--- src/rtl/heap_cmd_queue.sv ---
// heap_cmd_queue: command front-end for the heap engine.
//   Buffers push/pop commands in a DEPTH-entry FIFO and issues them to the heap
//   one at a time. The next command is not issued until heap_done comes back.
//   Pop results land in a result register with a valid flag. Illegal or
//   unserviceable commands set sticky error bits.
//
// Optional feature: define HEAP_CMD_TIMEOUT_EN to abort a WAIT that lasts
//   TIMEOUT cycles without heap_done (sets err[2]). Undefined: err[2] is 0 and
//   WAIT lasts indefinitely.
//
// Ports:
//   clk, reset              clock, synchronous active-high reset
//   cmd_wr/cmd_op/cmd_data  command enqueue (op 01=push, 10=pop)
//   cmd_full, cmd_count     FIFO status
//   res_rd/res_data/res_valid  pop result and its consume strobe
//   busy                    FSM active or FIFO non-empty
//   err, err_clr            sticky {timeout, overflow, illegal} and its clear
//   heap_push/heap_pop/heap_din  one-cycle strobes and operand to the heap
//   heap_dout/heap_size/heap_done  heap result, occupancy, completion pulse
module heap_cmd_queue #(
    parameter int DEPTH    = 4,
    parameter int AW       = 2,
    parameter int HEAP_MAX = 255,
    parameter int TIMEOUT  = 255
) (
    input  logic          clk,
    input  logic          reset,
    input  logic          cmd_wr,
    input  logic [1:0]    cmd_op,
    input  logic [7:0]    cmd_data,
    output logic          cmd_full,
    output logic [AW:0]   cmd_count,
    input  logic          res_rd,
    output logic [7:0]    res_data,
    output logic          res_valid,
    output logic          busy,
    output logic [2:0]    err,
    input  logic          err_clr,
    output logic          heap_push,
    output logic          heap_pop,
    output logic [7:0]    heap_din,
    input  logic [7:0]    heap_dout,
    input  logic [7:0]    heap_size,
    input  logic          heap_done
);

    localparam logic [1:0] StIdle  = 2'd0;
    localparam logic [1:0] StIssue = 2'd1;
    localparam logic [1:0] StWait  = 2'd2;

    localparam logic [1:0] OpPush = 2'b01;
    localparam logic [1:0] OpPop  = 2'b10;

    logic [9:0]    fifo_mem [DEPTH];
    logic [AW-1:0] wr_ptr_q, rd_ptr_q;
    logic [AW:0]   count_q, count_d;
    logic [1:0]    state_q, state_d;
    logic [1:0]    op_q;
    logic [7:0]    data_q;
    logic [7:0]    res_data_q;
    logic          res_valid_q;
    logic [2:0]    err_q, err_d;

    logic [1:0] head_op;
    logic [7:0] head_data;
    logic       wr_accept, overflow, deq, latch, illegal_set, capture, timeout_set;

    assign head_op   = fifo_mem[rd_ptr_q][9:8];
    assign head_data = fifo_mem[rd_ptr_q][7:0];
    assign cmd_full  = (count_q == (AW+1)'(DEPTH));
    assign wr_accept = cmd_wr && !cmd_full;
    // A write while full is dropped even if a dequeue frees a slot this cycle.
    assign overflow  = cmd_wr && cmd_full;

`ifdef HEAP_CMD_TIMEOUT_EN
    logic [7:0] tmo_q;

    always_ff @(posedge clk) begin
        if (reset || state_q != StWait) tmo_q <= 8'd0;
        else                            tmo_q <= tmo_q + 8'd1;
    end
`else
    logic unused_timeout;
    assign unused_timeout = ^TIMEOUT;
`endif

    always_comb begin
        state_d     = state_q;
        deq         = 1'b0;
        latch       = 1'b0;
        illegal_set = 1'b0;
        capture     = 1'b0;
        timeout_set = 1'b0;
        case (state_q)
            StIdle: begin
                if (count_q != '0) begin
                    if (head_op != OpPush && head_op != OpPop) begin
                        deq = 1'b1; illegal_set = 1'b1;
                    end else if (head_op == OpPop && heap_size == 8'd0) begin
                        deq = 1'b1; illegal_set = 1'b1;
                    end else if (head_op == OpPush && heap_size == 8'(HEAP_MAX)) begin
                        deq = 1'b1; illegal_set = 1'b1;
                    end else if (head_op == OpPop && res_valid_q) begin
                        // Hold the pop until the previous result is consumed.
                        deq = 1'b0;
                    end else begin
                        deq = 1'b1; latch = 1'b1; state_d = StIssue;
                    end
                end
            end
            StIssue: state_d = StWait;
            StWait: begin
                if (heap_done) begin
                    state_d = StIdle;
                    capture = (op_q == OpPop);
                end
`ifdef HEAP_CMD_TIMEOUT_EN
                else if (tmo_q == 8'(TIMEOUT - 1)) begin
                    state_d     = StIdle;
                    timeout_set = 1'b1;
                end
`endif
            end
            default: state_d = StIdle;
        endcase
    end

    always_comb begin
        count_d = count_q;
        if (wr_accept && !deq)      count_d = count_q + 1'b1;
        else if (!wr_accept && deq) count_d = count_q - 1'b1;
    end

    // Clear first, then OR in this cycle's events so a set wins over err_clr.
    assign err_d = (err_clr ? 3'b000 : err_q) | {timeout_set, overflow, illegal_set};

    always_ff @(posedge clk) begin
        if (wr_accept) fifo_mem[wr_ptr_q] <= {cmd_op, cmd_data};
    end

    always_ff @(posedge clk) begin
        if (reset) begin
            wr_ptr_q    <= '0;
            rd_ptr_q    <= '0;
            count_q     <= '0;
            state_q     <= StIdle;
            op_q        <= 2'b00;
            data_q      <= 8'd0;
            res_data_q  <= 8'd0;
            res_valid_q <= 1'b0;
            err_q       <= 3'b000;
        end else begin
            if (wr_accept) wr_ptr_q <= wr_ptr_q + 1'b1;
            if (deq)       rd_ptr_q <= rd_ptr_q + 1'b1;
            count_q <= count_d;
            state_q <= state_d;
            if (latch) begin
                op_q   <= head_op;
                data_q <= head_data;
            end
            if (capture) begin
                res_data_q  <= heap_dout;
                res_valid_q <= 1'b1;
            end else if (res_rd) begin
                res_valid_q <= 1'b0;
            end
            err_q <= err_d;
        end
    end

    assign cmd_count = count_q;
    assign res_data  = res_data_q;
    assign res_valid = res_valid_q;
    assign err       = err_q;
    assign heap_push = (state_q == StIssue) && (op_q == OpPush);
    assign heap_pop  = (state_q == StIssue) && (op_q == OpPop);
    assign heap_din  = data_q;
    assign busy      = (state_q != StIdle) || (count_q != '0);

endmodule
--- config.mk ---
export PLATFORM = asap7
export DESIGN_NAME = heap_cmd_queue
export DESIGN_NICKNAME = d
export VERILOG_FILES = /design/src/rtl/heap_cmd_queue.sv
export SDC_FILE = /design/constraint.sdc
export NUM_CORES = 1
export LEC_CHECK = 0
export ABC_AREA = 1
export BUFFER_PORTS_ARGS = -buffer_cell BUFx2_ASAP7_75t_R
export CORE_MARGIN = 2.5
export CORE_UTILIZATION = 30
export CORNER = TC
export CTS_BUF_LIST = BUFx4_ASAP7_75t_R BUFx8_ASAP7_75t_R
export CTS_CLUSTER_SIZE = 8
export DETAILED_ROUTE_END_ITERATION = 10
export SETUP_SLACK_MARGIN = 15.0
export SLEW_MARGIN = 0
export SYNTH_ARGS = -nofsm -noshare
export SYNTH_HDL_FRONTEND = slang
export SYNTH_SLANG_ARGS = --single-unit
--- constraint.sdc ---
# times in ps, capacitances in fF
create_clock -name clk -period 750 [get_ports clk]
set_input_delay 0 -clock clk [delete_from_list [all_inputs] [get_ports clk]]
set_output_delay 0 -clock clk [all_outputs]
set_load 2 [all_outputs]
==> flow_summary.toml, run 1 <==
[outcome]
run_status = "finished, final reports clean"

[floorplanning]
fp.dieH_um = 17.8
die-area_sq_um = 317
io_pins = 59
core_area_sq_um = 158
initial_utilization_pct = 31.0
fp-row-count = 46
die_x_um = 17.8

[routing]
drt_iter0_markers = 57
wire_per_inst_um = 1.69
vias = 3492
via_per_inst = 5.76
first_pass_iters = 4
drt-total-wl_um = 1020
drc = 0
ant_nets = 0

[sta]
fin_crit_ps = 504
clock_skew_ps = 4.60
rsz0062_at_grt = "no"
final-hold-violation-count = 0
setup_slack_ps = 246
worstMarginPinSlew_ps = 215
setup-violations-final = 0
finalCritPeriodShare_pct = 67.2
maxSlewViolCount = 0
tns_ps = 0
slew_headroom_pct = 32.7
fmaxAchievable_ghz = 1.98

[flow_run]
max_cap_viol_count = 0

[cells_and_area]
syn2layout_area_growth_pct = 25.8
drive_gt1_share_pct = 41.2
diodes = 0
fin_util_pct = 39.0
nets = 541

[clock_tree]
cts_sinks = 72
cts_root_buffer = "BUFx4"
insertion_delay_ps = 65
cts_setup_buffers = 0
ctsHtreeMaxLevel = 3
cts_buffer_depth = 2
cts_buffers = 9
cts_hold_buf = 77
cts_tree = "done"
cts_resized = 0
clk_pin_slew_ps = 25

[place]
place_hpwl_um = 740
portBuffers = 57
gp_congestion = 0.528
place_ws_ps = 247

[setup_path]
path_class = "reg -> reg"
crit_fanout = 21
crit_path_max_incr_delay_ps = 132
crit_slowest_cell = "DFFHQNx1"
endpoint = "heap_din[1]"
arrival_ps = 554
r2r_cells = 11
r2r_end = "heap_din[1]"
cp_cell_sequence = "INVx2 -> NOR2x1 -> NOR2x2 -> NOR2x2 -> NAND2x1 -> OAI22x1 -> NAND2x2 -> NOR2x2 -> INVx3 -> NAND2x1 -> AOI21x1"
r2r_slack_ps = 246
start_kind = "register"
cp.required_ps = 799
worstSetupEndpointType = "register"
cp_top_family = "simple AND/OR/NAND/NOR gates"
critPathBufInv = 2
cp.depth = 11
cpMostUsedCell = "NOR2x2"

[global_routing]
busiest_layer = "M2"
first_global_vias = 3398
grt_use_total_pct = 4.01
grt_start_max_net_pins = 22
overflow = 0
grt_use_m3_pct = 7.68
gr-usage-m4_pct = 1.17
grt_pass1_wl_um = 1660
globalRoutem2Util_pct = 9.10

[logic_synthesis]
synth_nets = 414
yosys_warnings = 1
netlist_area_sq_um = 49.1
seq_area_frac_synth_pct = 42.7
yosys.cell_types.count = 27
avgSynthCellArea_sq_um = 0.129
syn_inst = 382
ys_seq_elements = 72

[pwr]
peakVddDrop_v = 0.00172
power.density_mw_per_mm2 = 9500
p_leak_nw = 51.7

[hold_path]
hp-class = "in -> reg"
==> area by class of cell <==
cell class | instances | area, sq um
Fill cell | 807 | 96.5
Multi-Input combinational cell | 250 | 24.7
Sequential cell | 72 | 21.0
Timing Repair Buffer | 134 | 9.77
Tap cell | 92 | 2.68
Inverter | 41 | 1.88
Clock buffer | 10 | 1.02
Clock inverter | 6 | 0.729
Tie cell | 1 | 0.0437
==> cell usage in the layout, fill, tap and decap left out, drive strengths merged <==
| cell type | netlist | routed |
|---|---|---|
| AND2 | 7 | 7 |
| AND3 | 10 | 10 |
| AND4 | 2 | 2 |
| AND5 | 1 | 1 |
| AO21 | 22 | 22 |
| AO32 | 9 | 9 |
| AOI21 | 18 | 18 |
| AOI211 | 1 | 1 |
| BUF | 18 | 144 |
| CKINVDC | 0 | 1 |
| DFFHQN | 72 | 72 |
| INV | 41 | 46 |
| NAND2 | 74 | 74 |
| NAND3 | 4 | 4 |
| NOR2 | 44 | 44 |
| NOR3 | 1 | 1 |
| OA21 | 41 | 41 |
| OAI21 | 6 | 6 |
| OAI22 | 3 | 3 |
| OR2 | 1 | 1 |
| OR3 | 4 | 4 |
| OR4 | 2 | 2 |
| TIELO | 1 | 1 |
==> registers in the layout, indices dropped and copies added, names as in the netlist, named ones only <==
| name | flops |
|---|---|
| err | 2 |
| state_q | 2 |
| res_valid | 1 |
| res_data | 8 |
| op_q | 2 |
| cmd_count | 3 |
| rd_ptr_q | 2 |
| heap_din | 8 |
| fifo_mem | 40 |
| wr_ptr_q | 2 |
==> tightest hold or removal path: cells and delay by family <==
family	cells	cell delay [ps]
buffers and inverters	3	67
AO/OA/AOI/OAI	1	14
==> metrics by stage <==
stage | total power [mW] | cell area (sq um) | instances | hold WS (ps)
5_1_grt | 0.612 | 61.8 | 606 | 2.78
2_1_floorplan | 0.475 | 49.1 | 382 | -3.53
3_3_place_gp | 0.504 | 54.4 | 513 | 27.5
3_5_place_dp | 0.507 | 54.4 | 513 | 27.7
4_1_cts | 0.591 | 61.8 | 606 | 2.34
6_report | 0.587 | 61.8 | 606 | 2.75
==> worst min path at each step <==
stage / start / endpoint / slack, ps / cells after the start
after floorplan: reset / op_q[1] / -4 / 1
after global placement: heap_dout[3] / res_data[3] / 27 / 2
after detailed placement: heap_dout[3] / res_data[3] / 28 / 2
after CTS: reset / cmd_count[0] / 2 / 4
after global routing: reset / cmd_count[0] / 3 / 4
final: reset / cmd_count[0] / 3 / 4
==> synth_stat cells <==
cell type / n / area (sq um)
OR4x1: 2 / 0.204
AO21x1: 22 / 1.92
BUFx6f: 3 / 0.437
NAND3x1: 4 / 0.642
AND3x1: 10 / 0.875
BUFx2: 15 / 1.09
NOR3x1: 1 / 0.160
AND5x1: 1 / 0.117
OR3x1: 4 / 0.350
AOI21x1: 18 / 2.10
OR2x2: 1 / 0.0875
OAI21x1: 6 / 0.700
AND2x2: 7 / 0.612
INVx1: 37 / 1.62
AOI211x1: 1 / 0.175
AND4x1: 2 / 0.204
NOR2x1: 36 / 3.15
AO32x1: 9 / 1.05
INVx2: 2 / 0.117
OA21x2: 41 / 4.18
NOR2x2: 8 / 1.17
DFFHQNx1: 72 / 21.0
TIELOx1: 1 / 0.0437
INVx3: 2 / 0.146
NAND2x2: 1 / 0.146
OAI22x1: 3 / 0.437
NAND2x1: 73 / 6.39
==> power breakdown <==
group          internal [mW]  switching (mW)
clock                 0.0279          0.0441
sequential             0.199          0.0427
combinational          0.126           0.148
==> cell families (layout without fill, tap and decap cells) <==
logic type             count (synthesis)  after routing  synth area share [%]
other                                  1              1                0.0890
and+or+nand+nor                      150            150                  28.7
DFF                                   72             72                  42.7
buffers and inverters                 59            191                  6.95
AOI/OAI and AO/OA                    100            100                  21.5
==> metal layers <==
| metal | vias up | routed length [um] |
|---|---|---|
| M7 | - | 0 |
| M6 | 0 | 0 |
| M5 | 0 | 40 |
| M4 | 43 | 56 |
| M3 | 125 | 478 |
| M2 | 1830 | 448 |
| M1 | 1494 | - |
Power figures use the tool's default switching activity.
==> run 2, diff against run 1 <==
ABC_AREA = 0   (was 1)
clock period = 460 ps   (was 750 ps; I/O delays follow)
==> run 2 against run 1 <==
Effect of this change: first-iteration DRC count grew 58%; die area decreased by 1.7%; fmax up 34%; global-route usage is essentially flat; synthesized area fell by 2.4%; wire length unchanged; critical endpoint is now heap_din[7]; critical path depth shrank 5; sequential power up 34%.
==> flow_summary.toml, run 2 <==
[setup_path]
critPathBufInv = 1
r2r_slack_ps = 83
r2r_cells = 6
cp_top_family = "simple AND/OR/NAND/NOR gates"
crit_path_max_incr_delay_ps = 83
cpMostUsedCell = "OA211x2"
endpoint = "heap_din[7]"
path_class = "reg -> reg"
r2r_end = "heap_din[7]"
cp.required_ps = 510
worstSetupEndpointType = "register"
cp.depth = 6
cp_cell_sequence = "INVx1 -> OA211x2 -> OR3x2 -> OR4x1 -> NAND2x2 -> OA211x2"
arrival_ps = 427
crit_fanout = 11
start_kind = "register"
crit_slowest_cell = "DFFHQNx1"

[logic_synthesis]
synth_ff_type = "DFFHQNx1"
synthArstFlopShare_pct = 0
synthSimpleGateAreaFrac_pct = 22.2
ys_seq_elements = 72
synth_top_area_share_pct = 43.8
synth_largest_area_cell = "DFFHQNx1"
seq_area_frac_synth_pct = 43.8
synth_fa_ha_area_share_pct = 0
synth_comb_area_leader = "compound AO/OA/AOI/OAI gates"
synth_common_cells = "DFFHQNx1 (72), AO21x1 (41), INVx1 (41)"
avgSynthCellArea_sq_um = 0.132
synth_nets = 395
synth_most_common_cell = "DFFHQNx1"
syn_inst = 363
synth_compound_gate_area_share_pct = 24.8
synth_area_leaders = "DFFHQNx1 (44%), AO21x1 (7.5%), OA211x2 (7.1%)"
yosys.cell_types.count = 35
netlist_area_sq_um = 47.9
yosys_warnings = 1
synth-xor-area-share_pct = 1.34

[global_routing]
grt_use_m3_pct = 6.79
grt_use_total_pct = 3.97
grt_start_max_net_pins = 29
gr-usage-m4_pct = 1.58
grt_pass1_wl_um = 1600
first_global_vias = 3262
globalRoutem2Util_pct = 9.41
overflow = 0
busiest_layer = "M2"

[clock_tree]
cts_tree = "done"
clk_pin_slew_ps = 24
cts_buffers = 9
cts_resized = 0
cts_hold_buf = 76
cts_buffer_depth = 2
cts_sinks = 72
cts_root_buffer = "BUFx4"
ctsHtreeMaxLevel = 3
insertion_delay_ps = 64
cts_setup_buffers = 0

[pwr]
p_leak_nw = 52.2
internal_power_mw = 0.479
switchingPower_mw = 0.243
power.density_mw_per_mm2 = 12000
sequentialPowerShare_pct = 44.9
clkPwrFrac_pct = 14.8
peakVddDrop_v = 0.00282
total_power_mw = 0.721
comb_power_share_pct = 40.3
swShare_pct = 33.6

[cells_and_area]
largest_register_ffs = 40
diodes = 0
nets = 523
fillCellCount = 785
layout_commonest_cell = "BUFx2"
regMostFlops = "fifo_mem"
final_cell_mix = "BUFx2 (136), DFFHQNx1 (72), INVx1 (41), AO21x1 (41), NOR2x1 (34)"
syn2layout_area_growth_pct = 25.6
drive_gt1_share_pct = 45.7

[floorplanning]
initial_utilization_pct = 30.7
fp-row-count = 46
die_x_um = 17.6
die-area_sq_um = 311
core_area_sq_um = 156
fp.dieH_um = 17.6
io_pins = 59

[sta]
slew_headroom_pct = 42.9
tns_ps = 0
worstMarginPinSlew_ps = 183
rsz0062_at_grt = "no"
final-hold-violation-count = 0
maxSlewViolCount = 0
fmaxAchievable_ghz = 2.65
setup-violations-final = 0
clock_skew_ps = 4.63
fin_crit_ps = 377
finalCritPeriodShare_pct = 81.9

[routing]
drt_iter0_markers = 90
ant_nets = 0
via_per_inst = 6.06
drc = 0
drt-total-wl_um = 1020
first_pass_iters = 4
vias = 3558
wire_per_inst_um = 1.74

[place]
place_hpwl_um = 759
portBuffers = 57
gp_congestion = 0.530

[outcome]
run_status = "finished, final reports clean"

[hold_path]
hp-class = "in -> reg"

[flow_run]
max_cap_viol_count = 0
==> run 2: cell count changes after synthesis, sizes merged, moves of 7 or more <==
cell and change:
NOR2 -10, AO32 -7, OA21 -33, NAND2 -46, AOI21 -14, OA211 +29
OR2 +9, AND4 +12, AND2 +7, AO221 +9, AO21 +19
==> run 2: how the worst min path moves through the flow <==
| stage | cells past startpoint | end | slack (ps) | startpoint |
|---|---|---|---|---|
| 2_1_floorplan | 1 | fifo_mem[0][0] | 8 | cmd_data[0] |
| 3_3_place_gp | 2 | err[0] | 25 | reset |
| 3_5_place_dp | 2 | err[0] | 25 | reset |
| 4_1_cts | 4 | res_data[2] | 0.05 | heap_dout[2] |
| 5_1_grt | 4 | err[1] | 0.6 | cmd_wr |
| 6_report | 4 | err[1] | 3 | cmd_wr |
==> run 2: worst min-delay path, cell delays in order <==
cell and delay (ps):
BUFx2 15, BUFx2 23, AO32x1 25, AND2x2 18
==> run 2: metrics by stage <==
step	setup WS (ps)	instance area [sq um]	hold slack, ps	instances	utilization [%]
5_1_grt	63.8	60.2	0.585	587	38.5
2_1_floorplan	155	47.9	8.21	363	-
3_5_place_dp	81.2	53.1	25.0	493	34.0
3_3_place_gp	87.9	53.1	24.9	493	34.0
6_report	83.3	60.2	3.18	587	38.5
4_1_cts	80.4	60.0	0.0464	584	38.4
==> run 2: logic make-up after synthesis <==
kind of cell    Yosys count
xor+xnor                  4
compound gates          108
simple gates            114
other cells               1
flops                    72
buf+inv                  64
==> run 2: area by class of cell <==
cell class	instances	area [sq um]	area share (%)
multi-input cells	226	23.2	38.5
well taps	92	2.68	4.45
tie cells	1	0.0437	0.0726
flip-flops and latches	72	21.0	34.9
clock buffers	9	0.919	1.53
inverters	44	1.97	3.27
repair buffers	137	10.0	16.6
clock inverters	6	0.437	0.726
==> run 2: metal layers <==
| layer | vias to the layer above | part of all wire, % | wire length, um |
|---|---|---|---|
| M1 | 1493 | - | - |
| M2 | 1900 | 46 | 469 |
| M3 | 138 | 41 | 421 |
| M4 | 27 | 8.2 | 84 |
| M5 | 0 | 4.7 | 48 |
| M6 | 0 | 0 | 0 |
| M7 | - | 0 | 0 |
==> run 2: power by group through the flow <==
stage	clock network, mW	registers (mW)	logic [mW]
6_report	0.107	0.324	0.291
5_1_grt	0.114	0.328	0.308
4_1_cts	0.108	0.324	0.293
3_5_place_dp	0	0.333	0.273
3_3_place_gp	0	0.333	0.271
2_1_floorplan	0	0.325	0.237
==> run 3, diff against run 2 <==
clock period = 305 ps   (was 460 ps; I/O delays follow)
==> run 3 against run 2 <==
Effect of this change: fmax rose by 28%; hold slack improved by 0.88 ps; non-clock buffer count rose by 7; largest cell class unchanged; highest routed layer unchanged.
==> flow_summary.toml, run 3 (synthesized netlist as in run 2, its figures left out) <==
[outcome]
run_status = "finished, final reports clean"

[cells_and_area]
fillCellCount = 756
design_area_sq_um = 61.5
nets = 531
layout_commonest_cell = "BUFx2"
diodes = 0
regMostFlops = "fifo_mem"
drive_gt1_share_pct = 47.3
final_cell_mix = "BUFx2 (133), DFFHQNx1 (71), INVx1 (41), AO21x1 (41), NOR2x1 (34)"
largest_register_ffs = 40
stdcell_count = 595
syn2layout_area_growth_pct = 28.3

[setup_path]
crit_fanout = 7
path_class = "reg -> reg"
cp.required_ps = 363
r2r_end = "heap_din[6]"
r2r_cells = 6
endpoint = "heap_din[6]"
worstSetupEndpointType = "register"
arrival_ps = 353
start_kind = "register"
r2r_slack_ps = 10

[place]
dp.cells = 502
place_hpwl_um = 764
gp_congestion = 0.526
dpl-instance-area_sq_um = 54.0
portBuffers = 57

[floorplanning]
io_pins = 59
die-area_sq_um = 311
fp-row-count = 46
core_area_sq_um = 156
fp.dieH_um = 17.6
initial_utilization_pct = 30.7
die_x_um = 17.6

[clock_tree]
clk_pin_slew_ps = 21
cts_sinks = 72
cts_buffer_depth = 2
ctsHtreeMaxLevel = 3
cts_tree = "done"
cts_buffers = 9
cts_root_buffer = "BUFx4"
insertion_delay_ps = 63

[routing]
vias = 3658
drc = 0
via_per_inst = 6.15
first_pass_iters = 4
drt_iter0_markers = 133
drt-total-wl_um = 1070
ant_nets = 0
wire_per_inst_um = 1.80

[pwr]
power.density_mw_per_mm2 = 18500
p_leak_nw = 54.3
peakVddDrop_v = 0.00406
total_power_mw = 1.14

[flow_run]
max_cap_viol_count = 0

[sta]
clock_skew_ps = 4.30
rsz0062_at_grt = "yes"
maxSlewViolCount = 0
final-hold-violation-count = 0
setup-violations-final = 0
hold_ws_ps = 4.06
slew_headroom_pct = 63.9
fmaxAchievable_ghz = 3.39
worstMarginPinSlew_ps = 116
fin_crit_ps = 295
finalCritPeriodShare_pct = 96.6

[global_routing]
grt_pass1_wl_um = 1660
first_global_vias = 3342
overflow = 0
grt_start_max_net_pins = 25
grt_use_total_pct = 4.25

[hold_path]
hp-class = "in -> reg"
run 3: how the worst min path moves through the flow:
| stage | start | end | slack (ps) | cells after the start |
|---|---|---|---|---|
| after global routing | heap_dout[4] | res_data[4] | 0.1 | 4 |
| after CTS | heap_dout[4] | res_data[4] | 0.4 | 4 |
| after global placement | reset | err[0] | 25 | 2 |
| after detailed placement | reset | state_q[1] | 25 | 2 |
| final | cmd_wr | err[1] | 4 | 4 |
| after floorplan | cmd_data[0] | fifo_mem[0][0] | 8 | 1 |
run 3: critical path, stage by stage (launching register included):
cell      delay [ps]
DFFHQNx2          72
NAND2x1           12
OA211x2           37
OR3x2             39
OR4x2             57
AO221x1           35
OA211x2           35
run 3: final cells by class:
cell class | count | area (sq um) | area share (%)
multi-input combinational | 227 | 23.3 | 38.0
timing repair buffer | 144 | 10.8 | 17.5
clock buffer | 15 | 1.68 | 2.73
tap | 92 | 2.68 | 4.36
sequential | 72 | 21.0 | 34.2
tie | 1 | 0.0437 | 0.0711
inverter | 44 | 1.97 | 3.20
run 3: timing repair:
item,in CTS,in global routing
setup buffers,1,0
setup endpoints to repair,10,16
hold buffers,73,3
gates resized for setup,2,3
pin swaps,1,0
endpoints found under the hold margin,60,3
gates cloned,1,0
run 3: report_power, final:
| part | leakage (nW) | switching [mW] | internal [mW] |
|---|---|---|---|
| Clock | 2.03 | 0.0899 | 0.0976 |
| Sequential | 16.3 | 0.0573 | 0.427 |
| Combinational | 35.9 | 0.216 | 0.248 |
| Total | 54.3 | 0.364 | 0.773 |
run 3: per-stage QoR:
step,util (%),setup WS (ps),TNS [ps]
floorplan,-,1.68,0
global placement,34.6,-8.68,-77.5
detailed placement,34.6,-14.9,-137
CTS,39.2,12.6,0
global route,39.4,5.48,0
finish,39.4,10.3,0
run 3: layer usage:
metal	part of all wire, %	global-route usage, %	vias up	wire length [um]
M7	0	0	-	0
M3	43	7.45	187	457
M4	10	2.10	26	110
M6	0	0	0	0
M5	3.2	1.17	0	34
M2	44	10.1	1933	467
M1	-	-	1512	-
